$ cat config.mk
export PLATFORM = ihp-sg13g2
export DESIGN_NAME = inst_prefetch
export DESIGN_NICKNAME = d
export VERILOG_FILES = /design/src/rtl/inst_prefetch.sv
export SDC_FILE = /design/constraint.sdc
export NUM_CORES = 1
export LEC_CHECK = 0
export ABC_AREA = 1
export BUFFER_PORTS_ARGS = -buffer_cell sg13g2_buf_1
export CORE_MARGIN = 20
export CORE_UTILIZATION = 30
export CTS_CLUSTER_SIZE = 5
export DETAILED_ROUTE_END_ITERATION = 8
export SLEW_MARGIN = 40
export SYNTH_ARGS = -nofsm -noshare
export SYNTH_HDL_FRONTEND = slang
export SYNTH_SLANG_ARGS = --single-unit
$ cat constraint.sdc
create_clock -name clk -period 3.1 [get_ports clk]
set_clock_uncertainty 0.2 [all_clocks]
set_input_delay 0.31 -clock clk [delete_from_list [all_inputs] [get_ports clk]]
set_output_delay 0.31 -clock clk [all_outputs]
set_load 0.01 [all_outputs]
$ cat src/rtl/inst_prefetch.sv
// Instruction prefetch queue: credit-limited fetch issue, in-order response queue, redirect with stale drain.
// Optional PREFETCH_BYPASS_EN: a response arriving at an empty queue is presented to decode in the same cycle.
module inst_prefetch #(
  parameter int          DEPTH    = 4,
  parameter logic [31:0] RESET_PC = 32'h00000000
) (
  input  logic        clk,
  input  logic        rst,
  output logic        imem_req,
  output logic [31:0] imem_addr,
  input  logic        imem_ready,
  input  logic        imem_rvalid,
  input  logic [31:0] imem_rdata,
  input  logic        redirect,
  input  logic [31:0] redirect_pc,
  output logic        inst_valid,
  output logic [31:0] inst,
  output logic [31:0] inst_pc,
  input  logic        inst_ready,
  output logic        dbg_state
);

  localparam int PW = (DEPTH > 1) ? $clog2(DEPTH) : 1;
  localparam int CW = PW + 1;

  typedef enum logic {
    RUN   = 1'b0,
    DRAIN = 1'b1
  } state_t;

  state_t state, state_nxt;

  logic          started;
  logic [31:0]   fpc;
  logic [CW-1:0] count;
  logic [CW-1:0] outstanding;
  logic [CW-1:0] stale;
  logic [CW-1:0] out_nxt;
  logic [CW-1:0] stale_nxt;
  logic [CW:0]   credit_sum;

  logic [31:0]   q_data [DEPTH];
  logic [31:0]   q_pc   [DEPTH];
  logic [31:0]   a_addr [DEPTH];
  logic [PW-1:0] q_wr, q_rd, a_wr, a_rd;

  logic accept;
  logic rsp_ok;
  logic push;
  logic pop;
  logic bypass_take;

  // Handshakes: a fetch transfers when imem_req & imem_ready at a rising edge; a decoded
  // instruction transfers when inst_valid & inst_ready. Redirect overrides both that cycle.
  assign credit_sum = {1'b0, count} + {1'b0, outstanding};
  assign imem_req   = started && (state == RUN) && !redirect &&
                      (credit_sum < (CW+1)'(DEPTH));
  assign imem_addr  = fpc;
  assign accept     = imem_req & imem_ready;

  // Outside RUN every response belongs to a request issued before the last redirect.
  assign rsp_ok  = started && imem_rvalid && (state == RUN) && !redirect;
  assign out_nxt = outstanding + CW'(accept) - CW'(imem_rvalid);

`ifdef PREFETCH_BYPASS_EN
  logic byp;
  assign byp         = rsp_ok && (count == '0);
  assign inst_valid  = (count != '0) || byp;
  assign inst        = (count != '0) ? q_data[q_rd] : (byp ? imem_rdata   : '0);
  assign inst_pc     = (count != '0) ? q_pc[q_rd]   : (byp ? a_addr[a_rd] : '0);
  assign bypass_take = byp && inst_ready;
`else
  assign inst_valid  = (count != '0);
  assign inst        = inst_valid ? q_data[q_rd] : '0;
  assign inst_pc     = inst_valid ? q_pc[q_rd]   : '0;
  assign bypass_take = 1'b0;
`endif

  assign push      = rsp_ok && !bypass_take;
  assign pop       = (count != '0) && inst_ready && !redirect;
  assign dbg_state = (state == DRAIN);

  always_ff @(posedge clk or negedge rst) begin
    if (!rst) begin
      state <= RUN;
    end else begin
      state <= state_nxt;
    end
  end

  // Stale counts responses still owed for requests issued before the latest redirect.
  always_comb begin
    state_nxt = state;
    stale_nxt = stale;
    if (redirect) begin
      stale_nxt = out_nxt;
      state_nxt = (out_nxt != '0) ? DRAIN : RUN;
    end else if (state == DRAIN) begin
      if (imem_rvalid) begin
        stale_nxt = stale - CW'(1);
      end
      if (stale_nxt == '0) begin
        state_nxt = RUN;
      end
    end
  end

  always_ff @(posedge clk or negedge rst) begin
    if (!rst) begin
      started     <= 1'b0;
      stale       <= '0;
      outstanding <= '0;
      fpc         <= RESET_PC;
      count       <= '0;
      q_wr        <= '0;
      q_rd        <= '0;
      a_wr        <= '0;
      a_rd        <= '0;
    end else begin
      started     <= 1'b1;
      stale       <= stale_nxt;
      outstanding <= out_nxt;
      if (redirect) begin
        fpc   <= redirect_pc;
        count <= '0;
        q_wr  <= '0;
        q_rd  <= '0;
        a_wr  <= '0;
        a_rd  <= '0;
      end else begin
        if (accept) begin
          fpc <= fpc + 32'd4;
        end
        count <= count + CW'(push) - CW'(pop);
        q_wr  <= q_wr + PW'(push);
        q_rd  <= q_rd + PW'(pop);
        a_wr  <= a_wr + PW'(accept);
        a_rd  <= a_rd + PW'(rsp_ok);
      end
    end
  end

  // Storage needs no reset: outputs are masked by inst_valid and pointers are reset.
  always_ff @(posedge clk) begin
    if (push) begin
      q_data[q_wr] <= imem_rdata;
      q_pc[q_wr]   <= a_addr[a_rd];
    end
    if (accept) begin
      a_addr[a_wr] <= fpc;
    end
  end

endmodule

**After elaboration in Yosys (flattened, before gate mapping)**

Memory sizes are Yosys's and may differ from the RTL's.
Cells that the tools add are included.
W data, S select, Z words.

- Memory bits (writable): 384
- Memories: 3
- Input bits: 70
- Output and inout bits: 99
- Bits in registers: 51
- Logic and storage cells: 63

Memories:

| memory | words | width | rd ports | clocked after Yosys merged registers in | write ports | line | source |
|---|---|---|---|---|---|---|---|
| a_addr | 4 | 32 | 1 | 0 | 1 | 44 | `logic [31:0] a_addr [DEPTH];` |
| q_data | 4 | 32 | 1 | 0 | 1 | 42 | `logic [31:0] q_data [DEPTH];` |
| q_pc | 4 | 32 | 1 | 0 | 1 | 43 | `logic [31:0] q_pc [DEPTH];` |

- Mux-type cells: 22
- Bitwise gates (word level): 2
- Add/subtract/negate cells: 11
- Reduce and logical (&&, ||, !) cells: 14
- $lt $le $gt $ge: 1

Operators by type and width:

| cell | count |
|---|---|
| $mux W32 | 4 |
| $add A32 B3 Y32 const B | 1 |
| $mux W3 | 6 |
| $add A2 B1 Y2 | 4 |
| $logic_and A1 B1 Y1 | 8 |
| $mux W1 | 8 |
| $mux W2 | 4 |
| $add A3 B1 Y3 | 2 |
| $reduce_bool A3 Y1 | 2 |
| $sub A3 B1 Y3 | 2 |
| $add A3 B3 Y4 | 1 |
| $lt A4 B3 Y1 const B | 1 |
| $reduce_bool A2 Y1 | 2 |
| $logic_not A3 Y1 | 1 |
| $sub A3 B1 Y3 const B | 1 |
| $and A1 B1 Y1 | 1 |
| $logic_not A1 Y1 | 1 |
| $not A1 Y1 | 1 |

**Logic depth before layout (Yosys ltp)**

- Depth in word-level cells: 10
- Gate-level depth with buffers: 20
- Gate-level depth less buffers: 14

**Worst setup path after synthesis**

Ideal clock, no wire load.

- Kind: register to register
- From: register fpc[2], in the netlist imem_addr[2]
- To: register fpc[31], in the netlist imem_addr[31]
- Required time: 2.781 ns
- Slack: 0.606 ns
- Clock period less this slack: 2.494 ns
- Library setup time: 0.119 ns
- Arrival time: 2.175 ns
- Stages on the path, launching flop included: 21
- Cells stage by stage: dfrbpq_1 -> buf_16 -> nand3_1 -> buf_4 -> nor3_2 -> nand4_1 -> buf_4 -> nor3_2 -> nand4_1 -> buf_4 -> nor3_2 -> nand4_1 -> buf_4 -> nor3_2 -> nand4_1 -> buf_4 -> nor3_2 -> nand3_1 -> nand2_1 -> nand3_1 -> nand2_1

- Cells in the longest elaborated chain, start to end: 3

Ends and longest elaborated chain:

| item | line | source |
|---|---|---|
| start, declared | 34 | `logic [31:0] fpc;` |
| start signal, assigned | 124 | `fpc <= redirect_pc;` |
| start signal, assigned | 132 | `fpc <= fpc + 32'd4;` |
| $add A32 B3 Y32 | 132 |  |
| $mux W32 | 131 | `if (accept) begin` |
| $mux W32 | 123 | `if (redirect) begin` |

No other way between the ends. The select of a mux whose other input is x is not followed.
A chain may end at the register's enable or synchronous reset.

**Worst setup path in the final report**

Ends and elaborated chain as after synthesis.

==> impl_metrics.csv <==
group,metric,value,unit
die,die_area,154000,sq um
sta,timing.final.crit_period,2.82,ns
sta,hold_slack,0.0649,ns
sta,slew_viol_final,0,
die,io_pins,169,
worst_setup_path,cp_cell_sequence,"nand3_1 -> nor3_2 -> nand4_1 -> nor3_2 -> nand4_1 -> buf_2 -> nor3_2 -> nand4_1 -> nor3_2 -> nand4_1 -> buf_2 -> nor3_2 -> nand3_1 -> nand2_1 -> nand3_1 -> nand2_1",
routing,antenna_left,0,
placement,gp_congestion,0.511,
sta,timing.fmax,0.355,GHz
clock_tree,clk_latency,0.34,ns
clock_tree,cts_tree,"done",
finish,layout-drive-gt1-share,4.77,%
logic_synthesis,ys_seq_area_share,57.4,%
global_routing,track_usage,6.43,%
power_and_ir_drop,leakage,4960,nW
clock_tree,h-tree-depth,4,
power_and_ir_drop,switchingPower,3.85,mW
outcome,violations,"max-fanout violations",
die,nWellTaps,0,
logic_synthesis,avgSynthCellArea,16.2,sq um
sta,setup_tns,0,ns
worst_setup_path,start_kind,"flop",
logic_synthesis,netlist_area,37200,sq um
worst_setup_path,slowest_delay,0.24,ns
global_routing,overflow,0,
logic_synthesis,ys_ff_latch,435,
die,die_y,392,um
global_routing,grt_start_max_net_pins,17,
routing,routed_wirelength,75900,um
sta,grt_setup_unrepaired,"no",
worst_setup_path,startpoint,"imem_addr[2]$_DFFE_PN0P_",
global_routing,grt_pass1_wl,117000,um
die,initial_utilization,30.4,%
power_and_ir_drop,switching_share,20.9,%
outcome,status,"complete, but fails checks",
die,die_w,392,um
clock_tree,cts_sinks,435,
worst_setup_path,path_class,"reg -> reg",
finish,antenna_cells,0,
finish,final_util,39.0,%
placement,dp_hpwl,57200,um
worst_setup_path,crit_path_top_delay_cell,"dfrbpq_1",
sta,worst_pin_slew,0.380,ns
global_routing,grt_antenna_before_repair,0,
global_routing,grt_busiest_layer,"Metal2",
sta,drv_fanout,1,
die,fp-row-count,92,
power_and_ir_drop,seqPwrFrac,47.1,%
sta,setup_viol,0,
worst_setup_path,path_common_cell,"nor3_2",
routing,vias,16500,
logic_synthesis,netlist.area_leader.share,57.4,%
placement,portBuffers,168,
worst_setup_path,worst-path-max-fanout,7,
clock_tree,clock_path_buffers,3,
global_routing,grt_pass1_vias,17400,
sta,slew_headroom,84.8,%
worst_setup_path,critical_path_arrival,2.83,ns
power_and_ir_drop,ir_drop,0.00831,V
worst_setup_path,cp-end-kind,"flop",
global_routing,use_metal4,0,%
sta,period_share,90.9,%
routing,drt-initial-drc-count,661,
global_routing,metal3_usage,11.5,%
logic_synthesis,synth_top_cell_by_area,"dfrbpq_1",
run,drv_cap,0,
finish,layout.nets,3122,
logic_synthesis,ys_types,27,
min_path,hold_class,"in -> reg",
logic_synthesis,synth_common_cells,"435 x dfrbpq_1, 361 x a21oi_1, 320 x o21ai_1, 314 x nand2_1, 212 x buf_1",
routing,avgRoutedWirePerCell,24.8,um
clock_tree,clk_pin_slew,0.02,ns
worst_setup_path,reg2reg_from,"imem_addr[2]$_DFFE_PN0P_",
power_and_ir_drop,powerDensity,387,nW/um^2
power_and_ir_drop,intPower,14.6,mW
worst_setup_path,cp_top_family,"simple AND/OR/NAND/NOR gates",
sta,hold_viol_final,0,
finish,synthToLayoutAreaGrowth,28.2,%
power_and_ir_drop,clock_power_share,40.1,%
global_routing,grt_use_metal2,14.5,%
logic_synthesis,synth_top_flop_cell,"dfrbpq_1",
logic_synthesis,synthMostInstantiatedCell,"dfrbpq_1",
routing,drc,0,
worst_setup_path,crit_buf_inv,2,
worst_setup_path,critical_path_required,3.12,ns
min_path,worstHoldStart,"redirect",
clock_tree,ctsResizeCount,0,
logic_synthesis,ys_warn_count,1,
clock_tree,cts_buffers,104,
routing,via_per_inst,5.39,
routing,firstDrtPassIters,4,
power_and_ir_drop,comb_power_share,12.9,%
logic_synthesis,synth_area_leaders,"dfrbpq_1 57%, a21oi_1 8.8%, o21ai_1 7.8%, nand2_1 6.1%, buf_1 4.1%",
clock_tree,cts-root-buf,"buf_16",
die,design.core.area,122000,sq um
logic_synthesis,syn-instance-count,2288,
power by group through the flow:
stage	clock, mW	combinational [mW]	sequential (mW)
floorplan	0	1.57	8.63
global placement	0	2.34	8.71
detailed placement	0	2.36	8.72
CTS	7.48	2.44	8.67
global route	7.73	2.74	8.73
finish	7.38	2.37	8.67
metrics by stage:
step,cell area (sq um),instances,setup WS [ns],power (mW)
2_1_floorplan,39900,2672,0.606,10.2
3_3_place_gp,41400,2875,0.134,11.0
3_5_place_dp,41400,2875,0.0867,11.1
4_1_cts,47600,3054,0.0850,18.6
5_1_grt,47600,3059,0.0449,19.2
6_report,47600,3059,0.282,18.4
registers in the layout, indices dropped and copies added (netlist names):
register / count
a_wr: 2
q_data: 128
started: 1
a_rd: 2
q_wr: 2
count: 3
q_rd: 2
q_pc: 128
outstanding: 3
dbg_state: 1
stale: 3
a_addr: 128
imem_addr: 32
final cells by class:
class,count,area [sq um]
timing repair buffer,493,4240
tie,385,2790
inverter,187,1030
sequential,435,21300
clock buffer,113,5130
multi-input combinational,1446,13100
fill,7519,74500
layout by cell type (no fill, tap or decap), drive strengths merged, types with 64 or more instances in the layout:
cell type / n
dfrbpq: 435
a21oi: 361
inv: 187
mux2: 64
nand2b: 68
nand2: 316
tiehi: 385
buf: 540
dlygate4sd3: 66
o21ai: 320
nor2: 154
what timing repair did:
action | in CTS | in global routing
hold buffers | 66 | 0
setup buffers | 0 | 5
hold endpoints to repair | 160 | 0
setup endpoints to repair | 0 | 6
final timing paths:
check | endpoint | cells after the start | slack (ns)
min in group asynchronous | imem_addr[27]$_DFFE_PN0P_ | 1 | 0.17
hold reg to reg | a_addr[0][9]$_DFFE_PP_ | 2 | 0.08
max in group asynchronous | imem_addr[9]$_DFFE_PN0P_ | 3 | 1.95
setup reg to reg | imem_addr[31]$_DFFE_PN0P_ | 16 | 0.28
setup / recovery | imem_addr[31]$_DFFE_PN0P_ | 16 | 0.28
hold / removal | stale[1]$_DFFE_PN0P_ | 4 | 0.06
cell families after synthesis:
family / Yosys count / share of synthesized area (%)
AOI/OAI and AO/OA: 741 / 18.4
and+or+nand+nor: 621 / 13.0
DFF: 435 / 57.4
buffers and inverters: 406 / 7.28
muxes: 64 / 3.13
xor gates and xnor gates: 20 / 0.781
other: 1 / 0.0195
tightest hold or removal path, delay by kind of cell:
kind | cells | cell delay, ns
simple gates | 2 | 0.13
compound gates | 1 | 0.05
buf+inv | 1 | 0.08
per-layer routing:
metal   vias to the layer above  part of all wire [%]  wire [um]
Metal1                     9080                     -          -
Metal2                     7297                    50      38300
Metal3                      126                    49      36900
Metal4                        0                  0.93        707
Metal5                        -                     0          0
No activity file was read; power rests on OpenSTA's default activity.
